===== src/rtl/fetch_pkg.sv =====
// fetch_pkg: shared widths, types and default ROM image for the fetch stage
package fetch_pkg;
  localparam int ADDR_W = 10;
  localparam int INST_W = 9;
  typedef logic [ADDR_W-1:0] pc_t;
  typedef logic [INST_W-1:0] inst_t;
  localparam pc_t   DEF_ADDR_A = 10'd50;
  localparam inst_t DEF_INST_A = 9'b000_001_100;
  localparam pc_t   DEF_ADDR_B = 10'd100;
  localparam inst_t DEF_INST_B = 9'b001_011_010;
endpackage


===== src/rtl/inst_fetch_if.sv =====
// inst_fetch_if: control-in / PC-and-instruction-out bundle of the fetch stage
interface inst_fetch_if #(
  parameter int ADDR_W = fetch_pkg::ADDR_W,
  parameter int INST_W = fetch_pkg::INST_W
);
  logic              Start;
  logic              JmpEq;
  logic              JmpNe;
  logic              Zero;
  logic [ADDR_W-1:0] DestAddr;
  logic [ADDR_W-1:0] ProgCtr;
  logic [INST_W-1:0] InstOut;
  modport master (output Start, JmpEq, JmpNe, Zero, DestAddr, input ProgCtr, InstOut);
  modport slave  (input Start, JmpEq, JmpNe, Zero, DestAddr, output ProgCtr, InstOut);
endinterface


===== src/rtl/inst_rom.sv =====
// inst_rom: asynchronous-read instruction ROM with built-in default image
module inst_rom import fetch_pkg::*; #(
  parameter int ADDR_W    = fetch_pkg::ADDR_W,
  parameter int INST_W    = fetch_pkg::INST_W,
  parameter     INIT_FILE = ""
) (
  input  logic [ADDR_W-1:0] addr_i,
  output logic [INST_W-1:0] inst_o
);
  always_comb
    inst_o = addr_i == ADDR_W'(DEF_ADDR_A) ? INST_W'(DEF_INST_A) :
             addr_i == ADDR_W'(DEF_ADDR_B) ? INST_W'(DEF_INST_B) : '0;
endmodule


===== src/rtl/prog_ctr.sv =====
// prog_ctr: program counter register with restart / branch / increment selection
module prog_ctr import fetch_pkg::*; #(
  parameter int ADDR_W = fetch_pkg::ADDR_W
) (
  input  logic              clk,
  input  logic              rst_n,
  input  logic              start_i,
  input  logic              jmp_eq_i,
  input  logic              jmp_ne_i,
  input  logic              zero_i,
  input  logic [ADDR_W-1:0] dest_i,
  output logic [ADDR_W-1:0] pc_o
);
  logic [ADDR_W-1:0] pc_q, pc_d;
  logic              take;
  // next PC: restart beats branch, branch beats increment (wraps naturally)
  always_comb begin
    take = (jmp_eq_i & zero_i) | (jmp_ne_i & ~zero_i);
    pc_d = start_i ? '0 : take ? dest_i : pc_q + 1'b1;
  end
  // PC register, cleared asynchronously
  always_ff @(posedge clk or negedge rst_n)
    if (!rst_n) pc_q <= '0;
    else        pc_q <= pc_d;
  assign pc_o = pc_q;
endmodule


===== src/rtl/inst_fetch.sv =====
// inst_fetch: PC plus instruction ROM; PC addresses the ROM combinationally
module inst_fetch import fetch_pkg::*; #(
  parameter int ADDR_W    = fetch_pkg::ADDR_W,
  parameter int INST_W    = fetch_pkg::INST_W,
  parameter     INIT_FILE = ""
) (
  input  logic        Clk,
  input  logic        Reset,
  inst_fetch_if.slave bus
);
  prog_ctr #(.ADDR_W(ADDR_W)) u_pc (
    .clk     (Clk),
    .rst_n   (Reset),
    .start_i (bus.Start),
    .jmp_eq_i(bus.JmpEq),
    .jmp_ne_i(bus.JmpNe),
    .zero_i  (bus.Zero),
    .dest_i  (bus.DestAddr),
    .pc_o    (bus.ProgCtr)
  );
  inst_rom #(.ADDR_W(ADDR_W), .INST_W(INST_W), .INIT_FILE(INIT_FILE)) u_rom (
    .addr_i(bus.ProgCtr),
    .inst_o(bus.InstOut)
  );
endmodule


===== src/flat_wrapper.sv =====
// flat-port wrapper written by rule: the top's interface ports become plain ports
module inst_fetch_flat import fetch_pkg::*;
#(
  parameter int ADDR_W    = fetch_pkg::ADDR_W,
  parameter int INST_W    = fetch_pkg::INST_W,
  parameter     INIT_FILE = ""
)
  (Clk, Reset, bus_Start, bus_JmpEq, bus_JmpNe, bus_Zero, bus_DestAddr, bus_ProgCtr, bus_InstOut);
  inst_fetch_if #(.ADDR_W(ADDR_W), .INST_W(INST_W)) bus_i ();
  input  logic Clk;
  input  logic Reset;
  input wire logic [$bits(bus_i.Start)-1:0] bus_Start;
  input wire logic [$bits(bus_i.JmpEq)-1:0] bus_JmpEq;
  input wire logic [$bits(bus_i.JmpNe)-1:0] bus_JmpNe;
  input wire logic [$bits(bus_i.Zero)-1:0] bus_Zero;
  input wire logic [$bits(bus_i.DestAddr)-1:0] bus_DestAddr;
  output wire logic [$bits(bus_i.ProgCtr)-1:0] bus_ProgCtr;
  output wire logic [$bits(bus_i.InstOut)-1:0] bus_InstOut;
  assign bus_i.Start = bus_Start;
  assign bus_i.JmpEq = bus_JmpEq;
  assign bus_i.JmpNe = bus_JmpNe;
  assign bus_i.Zero = bus_Zero;
  assign bus_i.DestAddr = bus_DestAddr;
  assign bus_ProgCtr = bus_i.ProgCtr;
  assign bus_InstOut = bus_i.InstOut;
  inst_fetch #(.ADDR_W(ADDR_W), .INST_W(INST_W), .INIT_FILE(INIT_FILE)) u_core (.Clk(Clk), .Reset(Reset), .bus(bus_i));
endmodule

===== config.mk =====
export PLATFORM = ihp-sg13g2
export DESIGN_NAME = inst_fetch_flat
export DESIGN_NICKNAME = d
export VERILOG_FILES = /design/src/rtl/fetch_pkg.sv /design/src/rtl/inst_fetch_if.sv /design/src/rtl/inst_rom.sv /design/src/rtl/prog_ctr.sv /design/src/rtl/inst_fetch.sv /design/src/flat_wrapper.sv
export SDC_FILE = /design/constraint.sdc
export NUM_CORES = 1
export LEC_CHECK = 0
export ABC_AREA = 1
export BUFFER_PORTS_ARGS = -buffer_cell sg13g2_buf_2
export CORE_AREA = 20 20 83 86
export DETAILED_ROUTE_END_ITERATION = 7
export DIE_AREA = 0 0 103 106
export PLACE_DENSITY_LB_ADDON = 0.05
export SKIP_CTS_REPAIR_TIMING = 1
export SLEW_MARGIN = 10
export SYNTH_ARGS = -nofsm -noshare
export SYNTH_HDL_FRONTEND = slang
export SYNTH_SLANG_ARGS = --single-unit

===== constraint.sdc =====
create_clock -name Clk -period 1.9 [get_ports Clk]
set_input_delay 0.285 -clock Clk [delete_from_list [all_inputs] [get_ports Clk]]
set_output_delay 0.285 -clock Clk [all_outputs]
set_load 0.005 [all_outputs]

==> insert_results.sql, run 1 <==
INSERT INTO impl_metrics (metric_group, metric, value, unit) VALUES
('run_status', 'run_status', 'complete, no violations', ''),
('drt', 'route.detailed.wl_per_inst', '21.6', 'um'),
('sta', 'setup_viol', '0', ''),
('power_and_ir_drop', 'worst_ir_drop_vdd', '0.00140', 'V'),
('placement', 'place.port_buffers', '30', ''),
('power_and_ir_drop', 'total_power', '0.456', 'mW'),
('global_route', 'global_route_wire_length_before_repair', '4.30', 'mm'),
('drt', 'via_to_cell_ratio', '4.98', ''),
('global_route', 'grt_usage', '0.0374', ''),
('clocking', 'clock_latency_late_sink', '0.16', 'ns'),
('logic_synthesis', 'ys_seq_area_frac', '0.436', ''),
('logic_synthesis', 'ys_types', '17', ''),
('power_and_ir_drop', 'power.switching_fraction', '0.199', ''),
('worst_setup_path', 'r2r_setup_slack', '0.74', 'ns'),
('worst_setup_path', 'timing.setup.critical_path_class', 'flip-flop to output port', ''),
('global_route', 'grt_max_degree', '9', ''),
('flow_run', 'drv.max_cap_violation_count', '0', ''),
('power_and_ir_drop', 'power.density_cell_area', '321', 'nW/um2'),
('die', 'die_w', '103', 'um'),
('sta', 'clock_skew', '0.00478', 'ns'),
('drt', 'wl_metal3', '1.22', 'mm'),
('power_and_ir_drop', 'share_comb_of_total_power', '0.146', ''),
('sta', 'fin_crit_sh', '0.712', ''),
('worst_setup_path', 'reg2reg_depth', '7', ''),
('drt', 'drt_pass1_iterations', '4', ''),
('power_and_ir_drop', 'power.share.clock', '0.167', ''),
('clocking', 'clk_pin_slew_worst_paths', '0.06', 'ns'),
('finish', 'num-nets-final', '139', ''),
('sta', 'relSlewSlack', '0.913', ''),
('clocking', 'clock_sink_count', '10', ''),
('drt', 'wl_metal2', '1.39', 'mm'),
('worst_setup_path', 'crit_path_end_kind', 'output port', ''),
('worst_hold_path', 'holdCritPathClass', 'input pin to flip-flop', ''),
('die', 'die_height', '106', 'um'),
('logic_synthesis', 'yosys_register_bits', '10', ''),
('power_and_ir_drop', 'p_leak', '148', 'nW'),
('die', 'boundaryPins', '35', ''),
('die', 'num_tap_cells', '0', ''),
('drt', 'top_layer_used', 'Metal4', ''),
('sta', 'fmax', '739', 'MHz'),
('clocking', 'tritoncts', 'built', ''),
('sta', 'period_needed', '1.35', 'ns'),
('drt', 'number_of_routed_nets_with_antenna_violations', '0', ''),
('clocking', 'tritoncts.num_buffers', '3', ''),
('worst_setup_path', 'crit_start', 'u_core.u_pc.pc_o[5]', ''),
('placement', 'post-dp-hpwl', '2.29', 'mm'),
('sta', 'final_hold_violating_endpoints', '0', ''),
('logic_synthesis', 'syn_area', '1120', 'um2'),
('power_and_ir_drop', 'internal_power', '0.365', 'mW'),
('placement', 'placement.setup.worst_slack', '0.749', 'ns'),
('finish', 'antenna_diode_count', '0', ''),
('finish', 'synthesis_to_layout_area_growth', '26.7', '%'),
('drt', 'via_count', '602', ''),
('worst_setup_path', 'worst_setup_path_start_kind', 'flip-flop', ''),
('worst_setup_path', 'cp.required', '1.62', 'ns'),
('sta', 'fin_ws', '0.547', 'ns'),
('worst_setup_path', 'worstPathMaxFanout', '5', ''),
('drt', 'wl_metal4', '8', 'um'),
('finish', 'post_route_cells_drive_above_1_share', '0.281', ''),
('logic_synthesis', 'yosysWarnings', '1', ''),
('global_route', 'grt_remaining_overflow', '0', ''),
('placement', 'final_weighted_congestion_in_routability_driven_placement', '0.520', ''),
('logic_synthesis', 'syn_inst', '88', ''),
('drt', 'route.final.wire_length', '2.62', 'mm'),
('drt', 'dr.first_iter.drc_count', '10', ''),
('logic_synthesis', 'syn_avg_cell_area', '12.8', 'um2'),
('global_route', 'grt_antenna_before_repair', '0', ''),
('power_and_ir_drop', 'p_sw', '0.0909', 'mW'),
('global_route', 'grt_pass1_vias', '676', ''),
('clocking', 'cts.path.max_buffers', '2', ''),
('die', 'num_rows', '16', '');
==> power groups by stage <==
| stage | Combinational [mW] | Sequential, mW | Clock (mW) |
|---|---|---|---|
| 4_1_cts | 0.0682 | 0.314 | 0.0792 |
| 5_1_grt | 0.0784 | 0.315 | 0.0860 |
| 6_report | 0.0666 | 0.313 | 0.0763 |
| 3_5_place_dp | 0.0680 | 0.318 | 0 |
| 3_3_place_gp | 0.0686 | 0.318 | 0 |
| 2_1_floorplan | 0.0333 | 0.317 | 0 |
==> final cells by class <==
type	count	area, um2
clock buffer	3	27.2
fill	271	2350
inverter	16	87.1
multi-input combinational	54	488
sequential	10	490
tie	4	29.0
timing repair buffer	34	301
==> routing by layer <==
metal | track usage | up-vias
Metal4 | 0 | 0
Metal2 | 0.0924 | 250
Metal1 | - | 350
Metal5 | 0 | -
Metal3 | 0.0616 | 2
==> synth_stat cells <==
| library cell | count | area, um2 |
|---|---|---|
| nor3_1 | 1 | 9.07 |
| xnor2_1 | 2 | 29.0 |
| dfrbpq_1 | 10 | 490 |
| nand4_1 | 3 | 32.7 |
| inv_1 | 16 | 87.1 |
| a21oi_1 | 11 | 99.8 |
| nor4_1 | 1 | 10.9 |
| nand2_1 | 13 | 94.3 |
| nor2_1 | 5 | 36.3 |
| o21ai_1 | 10 | 90.7 |
| nor2b_1 | 2 | 18.1 |
| or2_1 | 1 | 9.07 |
| nor3_2 | 1 | 16.3 |
| tielo | 1 | 7.26 |
| buf_1 | 7 | 50.8 |
| nand3_1 | 3 | 27.2 |
| xor2_1 | 1 | 14.5 |
==> per-stage QoR <==
stage	util	hold WS [ns]	cells	instance area, um2
final	0.377	0.307	121	1420
after global routing	0.377	0.307	121	1420
after CTS	0.377	0.302	121	1420
after detailed placement	0.370	0.318	118	1400
after global placement	0.370	0.309	118	1400
after floorplan	-	0.296	91	1140
==> cell usage in the layout (no fill, tap or decap), drive strengths merged <==
cell and n:
buf 37, inv 16, nand2 13, a21oi 11
o21ai 10, dfrbpq 10, nor2 5, tielo 4
nand3 3, nand4 3, xnor2 2, nor2b 2
nor3 2, xor2 1, nor4 1, or2 1
==> worst min-delay path by stage <==
stage               depth (start not counted)           startpoint                  end
floorplan                                   1  u_core.u_pc.pc_o[0]  u_core.u_pc.pc_o[0]
global route                                3            bus_Start  u_core.u_pc.pc_o[9]
detailed placement                          1  u_core.u_pc.pc_o[0]  u_core.u_pc.pc_o[0]
CTS                                         3            bus_Start  u_core.u_pc.pc_o[9]
finish                                      3            bus_Start  u_core.u_pc.pc_o[9]
global placement                            1  u_core.u_pc.pc_o[0]  u_core.u_pc.pc_o[0]
==> cell families after synthesis <==
kind of cell	synth area share
compound gates	0.170
flops	0.436
simple gates	0.226
other cells	0.00646
xor+xnor	0.0388
buf+inv	0.123
==> worst max-delay path, cell delays in order, from the launching register on <==
cell,delay [ns]
dfrbpq_1,0.24
nand2_1,0.10
inv_1,0.07
nand3_1,0.08
nor3_1,0.21
or2_1,0.13
buf_2,0.07
Power figures use the tool's default switching activity.
==> inputs of run 2 (changes only) <==
clock period = 1.4 ns   (was 1.9 ns; I/O delays follow)
==> run 2 against run 1 <==
Combinational power grew 37%. Wire length increased by 0.15%. Clock skew is 0.0039 ns lower. Die area unchanged. Non-clock buffer count is the same. Critical endpoint unchanged. Largest power group unchanged.
==> insert_results.sql, run 2 (synthesized netlist as in run 1, its figures left out) <==
INSERT INTO impl_metrics (metric_group, metric, value, unit) VALUES
('run_status', 'run_status', 'complete, no violations', ''),
('die', 'num_rows', '16', ''),
('sta', 'relSlewSlack', '0.924', ''),
('clocking', 'cts.path.max_buffers', '2', ''),
('drt', 'route.final.wire_length', '2.62', 'mm'),
('global_route', 'grt_max_degree', '9', ''),
('sta', 'clock_skew', '0.000868', 'ns'),
('worst_setup_path', 'timing.critical_path.arrival', '0.99', 'ns'),
('drt', 'wl_metal2', '1.37', 'mm'),
('worst_setup_path', 'max_stage_delay', '0.24', 'ns'),
('power_and_ir_drop', 'p_leak', '148', 'nW'),
('placement', 'final_weighted_congestion_in_routability_driven_placement', '0.520', ''),
('flow_run', 'drv.max_cap_violation_count', '0', ''),
('die', 'die_w', '103', 'um'),
('drt', 'via_count', '607', ''),
('worst_setup_path', 'crit_path_end_kind', 'output port', ''),
('drt', 'wl_metal4', '15', 'um'),
('drt', 'via_to_cell_ratio', '5.02', ''),
('clocking', 'clk_pin_slew_worst_paths', '0.06', 'ns'),
('finish', 'layout.cells.most_common_list', 'buf_2, inv_1, nand2_1', ''),
('drt', 'dr.first_iter.drc_count', '19', ''),
('global_route', 'global_route_wire_length_before_repair', '4.15', 'mm'),
('die', 'floorplan.initialDensity', '0.298', ''),
('clocking', 'h-tree-depth', '1', ''),
('finish', 'layout.cell_area.non_filler', '1430', 'um2'),
('drt', 'top_layer_used', 'Metal4', ''),
('die', 'core_area', '3770', 'um2'),
('finish', 'synthesis_to_layout_area_growth', '27.3', '%'),
('placement', 'place.port_buffers', '30', ''),
('clocking', 'clockRootBuffer', 'buf_2', ''),
('worst_setup_path', 'worstPathBufferInverterCount', '2', ''),
('global_route', 'grt_remaining_overflow', '0', ''),
('sta', 'fanout_violations', '0', ''),
('drt', 'wl_metal3', '1.23', 'mm'),
('clocking', 'clock_latency_late_sink', '0.16', 'ns'),
('finish', 'num-nets-final', '139', ''),
('finish', 'stdcell_count', '121', ''),
('die', 'floorplan.die_area', '10900', 'um2'),
('drt', 'number_of_routed_nets_with_antenna_violations', '0', ''),
('placement', 'postPlaceCellArea', '1400', 'um2'),
('power_and_ir_drop', 'worst_ir_drop_vdd', '0.00255', 'V'),
('global_route', 'grt_usage', '0.0357', ''),
('drt', 'drt_pass1_iterations', '3', ''),
('die', 'num_tap_cells', '0', ''),
('finish', 'fill_cells', '269', ''),
('die', 'die_height', '106', 'um'),
('finish', 'mostFrequentLayoutCell', 'buf_2', ''),
('sta', 'fin_crit_sh', '0.860', ''),
('placement', 'dp.cells', '118', ''),
('worst_setup_path', 'worstPathMaxFanout', '5', ''),
('worst_setup_path', 'crit_path_cell_trace', 'nand2_1 > inv_1 > nand3_1 > nor3_2 > or2_1 > buf_2', ''),
('worst_setup_path', 'cp_top_delay_family', 'simple AND/OR/NAND/NOR gates', ''),
('sta', 'fin_setup_tns', '0', 'ns'),
('finish', 'largest_register_ffs', '10', ''),
('clocking', 'tritoncts', 'built', ''),
('worst_hold_path', 'holdCritPathClass', 'input pin to flip-flop', ''),
('drt', 'remaining_drc_errors', '0', ''),
('finish', 'post_route_cells_drive_above_1_share', '0.289', ''),
('worst_setup_path', 'slowest_stage', 'dfrbpq_1', ''),
('worst_setup_path', 'worst_setup_path_start_kind', 'flip-flop', ''),
('power_and_ir_drop', 'total_power', '0.620', 'mW'),
('sta', 'fmax', '831', 'MHz'),
('global_route', 'grt_pass1_vias', '656', ''),
('sta', 'slew_at_the_pin_closest_to_its_max_slew_limit', '0.191', 'ns'),
('placement', 'placement.setup.worst_slack', '0.275', 'ns'),
('sta', 'grt_setup_unrepaired', 'false', ''),
('worst_setup_path', 'timing.setup.critical_path_class', 'flip-flop to output port', ''),
('clocking', 'clock_sink_count', '10', ''),
('global_route', 'grt_antenna_before_repair', '0', ''),
('clocking', 'tritoncts.num_buffers', '3', ''),
('power_and_ir_drop', 'power.density_cell_area', '434', 'nW/um2'),
('sta', 'pins_over_slew_limit', '0', ''),
('sta', 'setup_viol', '0', ''),
('sta', 'fin_ws', '0.196', 'ns'),
('sta', 'final_hold_violating_endpoints', '0', ''),
('finish', 'antenna_diode_count', '0', ''),
('drt', 'route.detailed.wl_per_inst', '21.7', 'um'),
('die', 'boundaryPins', '35', ''),
('placement', 'post-dp-hpwl', '2.30', 'mm'),
('sta', 'period_needed', '1.20', 'ns'),
('worst_setup_path', 'cp.required', '1.19', 'ns');
[run 2: tightest hold or removal path, stage by stage]
cell	delay (ns)
buf_2	0.06
a21oi_1	0.03
nor2b_1	0.06
[run 2: per-layer routing]
metal,vias up,track usage
Metal4,0,0
Metal1,349,-
Metal2,252,0.0883
Metal3,6,0.0589
Metal5,-,0
[run 2: area by class of cell]
type	count	area (um2)	share of cell area
Tie cell	4	29.0	0.0203
Inverter	16	87.1	0.0609
Timing Repair Buffer	34	301	0.211
Sequential cell	10	490	0.343
Multi-Input combinational cell	54	495	0.346
Clock buffer	3	27.2	0.0190
[run 2: power by group]
part / total [mW] / internal (mW) / switching (mW)
combinational: 0.0914 / 0.0416 / 0.0498
clock: 0.104 / 0.0427 / 0.0607
sequential: 0.425 / 0.411 / 0.0137
total: 0.620 / 0.496 / 0.124
[run 2: final timing paths]
kind / start / end / slack (ns) / cells after the start
max in group asynchronous: Reset / u_core.u_pc.pc_o[9] / 0.89 / 2
min in group asynchronous: Reset / u_core.u_pc.pc_o[8] / 0.26 / 1
setup reg to reg: u_core.u_pc.pc_o[0] / u_core.u_pc.pc_o[9] / 0.25 / 7
hold / removal: bus_Start / u_core.u_pc.pc_o[9] / 0.22 / 3
setup / recovery: u_core.u_pc.pc_o[5] / bus_InstOut[3] / 0.20 / 6
hold reg to reg: u_core.u_pc.pc_o[0] / u_core.u_pc.pc_o[0] / 0.33 / 1
[run 2: metrics by stage]
step                hold WS [ns]   util
global placement           0.310  0.370
CTS                        0.220  0.377
floorplan                  0.296      -
global route               0.218  0.379
detailed placement         0.317  0.370
finish                     0.224  0.379
==> inputs of run 3 (changes only) <==
CORE_AREA = 18 18 81 84   (was 20 20 83 86)
DIE_AREA = 0 0 99 102   (was 0 0 103 106)
==> run 3 against run 2 <==
Via count increased by 0.16%. Highest routed layer unchanged. Sequential share of layout area unchanged. Combinational power increased by 1%. Non-clock buffer count unchanged. Flip-flop and latch count unchanged. Clock skew increased by 0.0053 ns. Worst hold slack improved by 0.00053 ns.
==> insert_results.sql, run 3 (synthesized netlist as in run 1, its figures left out) <==
INSERT INTO impl_metrics (metric_group, metric, value, unit) VALUES
('run_status', 'run_status', 'complete, no violations', ''),
('worst_setup_path', 'slowest_stage', 'dfrbpq_1', ''),
('sta', 'final_hold_violating_endpoints', '0', ''),
('die', 'die_w', '99', 'um'),
('sta', 'fmax', '819', 'MHz'),
('sta', 'fin_ws', '0.178', 'ns'),
('power_and_ir_drop', 'p_leak', '162', 'nW'),
('finish', 'synthesis_to_layout_area_growth', '27.3', '%'),
('global_route', 'grt_antenna_before_repair', '0', ''),
('sta', 'relSlewSlack', '0.896', ''),
('finish', 'largest_register_ffs', '10', ''),
('sta', 'period_needed', '1.22', 'ns'),
('sta', 'setup_viol', '0', ''),
('sta', 'fin_setup_tns', '0', 'ns'),
('drt', 'dr.first_iter.drc_count', '25', ''),
('finish', 'post_route_cells_drive_above_1_share', '0.289', ''),
('drt', 'via_count', '608', ''),
('die', 'core_area', '4010', 'um2'),
('worst_setup_path', 'r2r_setup_slack', '0.26', 'ns'),
('drt', 'wl_metal4', '27', 'um'),
('finish', 'fill_cells', '291', ''),
('power_and_ir_drop', 'power.density_cell_area', '435', 'nW/um2'),
('sta', 'fin_crit_sh', '0.873', ''),
('die', 'boundaryPins', '35', ''),
('finish', 'num-nets-final', '139', ''),
('clocking', 'h-tree-depth', '1', ''),
('worst_setup_path', 'crit_start', 'u_core.u_pc.pc_o[3]', ''),
('die', 'floorplan.initialDensity', '0.280', ''),
('drt', 'wl_metal2', '1.49', 'mm'),
('sta', 'clock_skew', '0.00621', 'ns'),
('power_and_ir_drop', 'worst_ir_drop_vdd', '0.00527', 'V'),
('global_route', 'global_route_wire_length_before_repair', '4.36', 'mm'),
('worst_hold_path', 'holdCritPathClass', 'input pin to asynchronous set/reset pin', ''),
('finish', 'antenna_diode_count', '0', ''),
('drt', 'route.final.wire_length', '2.78', 'mm'),
('sta', 'grt_setup_unrepaired', 'false', ''),
('flow_run', 'drv.max_cap_violation_count', '0', ''),
('worst_setup_path', 'timing.critical_path.arrival', '1.01', 'ns'),
('finish', 'mostFrequentLayoutCell', 'buf_2', ''),
('global_route', 'grt_max_degree', '9', ''),
('worst_setup_path', 'worst_setup_path_start_kind', 'flip-flop', ''),
('drt', 'remaining_drc_errors', '0', ''),
('finish', 'layout.cells.most_common_list', 'buf_2, inv_1, nand2_1', ''),
('sta', 'pins_over_slew_limit', '0', ''),
('placement', 'final_weighted_congestion_in_routability_driven_placement', '0.498', ''),
('clocking', 'cts.path.max_buffers', '2', ''),
('drt', 'route.detailed.wl_per_inst', '23.0', 'um'),
('clocking', 'clockRootBuffer', 'buf_2', ''),
('clocking', 'tritoncts', 'built', ''),
('placement', 'place.port_buffers', '30', ''),
('worst_setup_path', 'rr_endpoint', 'u_core.u_pc.pc_o[9]', ''),
('worst_setup_path', 'max_stage_delay', '0.20', 'ns'),
('global_route', 'grt_remaining_overflow', '0', ''),
('drt', 'via_to_cell_ratio', '5.02', ''),
('die', 'die_height', '102', 'um'),
('drt', 'wl_metal3', '1.26', 'mm'),
('clocking', 'tritoncts.num_buffers', '3', ''),
('worst_setup_path', 'cp.required', '1.19', 'ns'),
('sta', 'slew_at_the_pin_closest_to_its_max_slew_limit', '0.261', 'ns'),
('worst_setup_path', 'worstPathMaxFanout', '4', ''),
('clocking', 'clock_sink_count', '10', ''),
('worst_setup_path', 'timing.setup.critical_path_class', 'flip-flop to output port', ''),
('worst_setup_path', 'crit_path_end_kind', 'output port', ''),
('sta', 'fanout_violations', '0', ''),
('drt', 'top_layer_used', 'Metal4', ''),
('finish', 'fin_util', '0.357', ''),
('placement', 'post-dp-hpwl', '2.37', 'mm'),
('global_route', 'grt_pass1_vias', '675', ''),
('die', 'num_rows', '17', ''),
('global_route', 'grt_usage', '0.0404', ''),
('drt', 'drt_pass1_iterations', '4', ''),
('clocking', 'clk_pin_slew_worst_paths', '0.06', 'ns'),
('die', 'floorplan.die_area', '10100', 'um2'),
('drt', 'number_of_routed_nets_with_antenna_violations', '0', ''),
('worst_setup_path', 'worst_r2r_startpoint', 'u_core.u_pc.pc_o[0]', ''),
('placement', 'placement.setup.worst_slack', '0.287', 'ns'),
('die', 'num_tap_cells', '0', ''),
('worst_setup_path', 'reg2reg_depth', '7', ''),
('worst_setup_path', 'crit_path_cell_trace', 'inv_1 > nand4_1 > nor4_1 > or2_1 > buf_2', ''),
('clocking', 'clock_latency_late_sink', '0.16', 'ns');
run 3: routing by layer:
layer | vias up | track usage
Metal2 | 255 | 0.0964
Metal5 | - | 0
Metal4 | 0 | 0
Metal1 | 349 | -
Metal3 | 4 | 0.0676
run 3: stage by stage:
| stage | cells | cell area (um2) | hold WS, ns | power (mW) |
|---|---|---|---|---|
| final | 121 | 1430 | 0.225 | 0.622 |
| after global routing | 121 | 1430 | 0.208 | 0.657 |
| after CTS | 121 | 1420 | 0.215 | 0.631 |
| after detailed placement | 118 | 1400 | 0.310 | 0.527 |
| after global placement | 118 | 1400 | 0.305 | 0.527 |
| after floorplan | 91 | 1140 | 0.296 | 0.475 |
run 3: worst max path at each step:
stage                     endpoint  slack (ns)
3_3_place_gp        bus_InstOut[3]        0.32
4_1_cts             bus_InstOut[3]        0.09
2_1_floorplan  u_core.u_pc.pc_o[9]        0.41
5_1_grt             bus_InstOut[3]       0.005
3_5_place_dp   u_core.u_pc.pc_o[9]        0.29
6_report            bus_InstOut[3]        0.18
run 3: cell type report:
cell class	instances	area (um2)	share of cell area
tie cells	4	29.0	0.0203
flip-flops and latches	10	490	0.343
repair buffers	34	301	0.211
inverters	16	87.1	0.0609
clock buffers	3	27.2	0.0190
multi-input cells	54	495	0.346
run 3: where the power goes:
| group | internal, mW | switching (mW) | total [mW] |
|---|---|---|---|
| combinational | 0.0416 | 0.0510 | 0.0926 |
| sequential | 0.411 | 0.0143 | 0.425 |
| clock | 0.0428 | 0.0614 | 0.104 |
run 3: worst max-delay path: cells and delay by family, from the launching register on:
family	cells	cell delay, ns
buffers and inverters	2	0.15
flip-flops	1	0.20
AND/OR/NAND/NOR	3	0.50
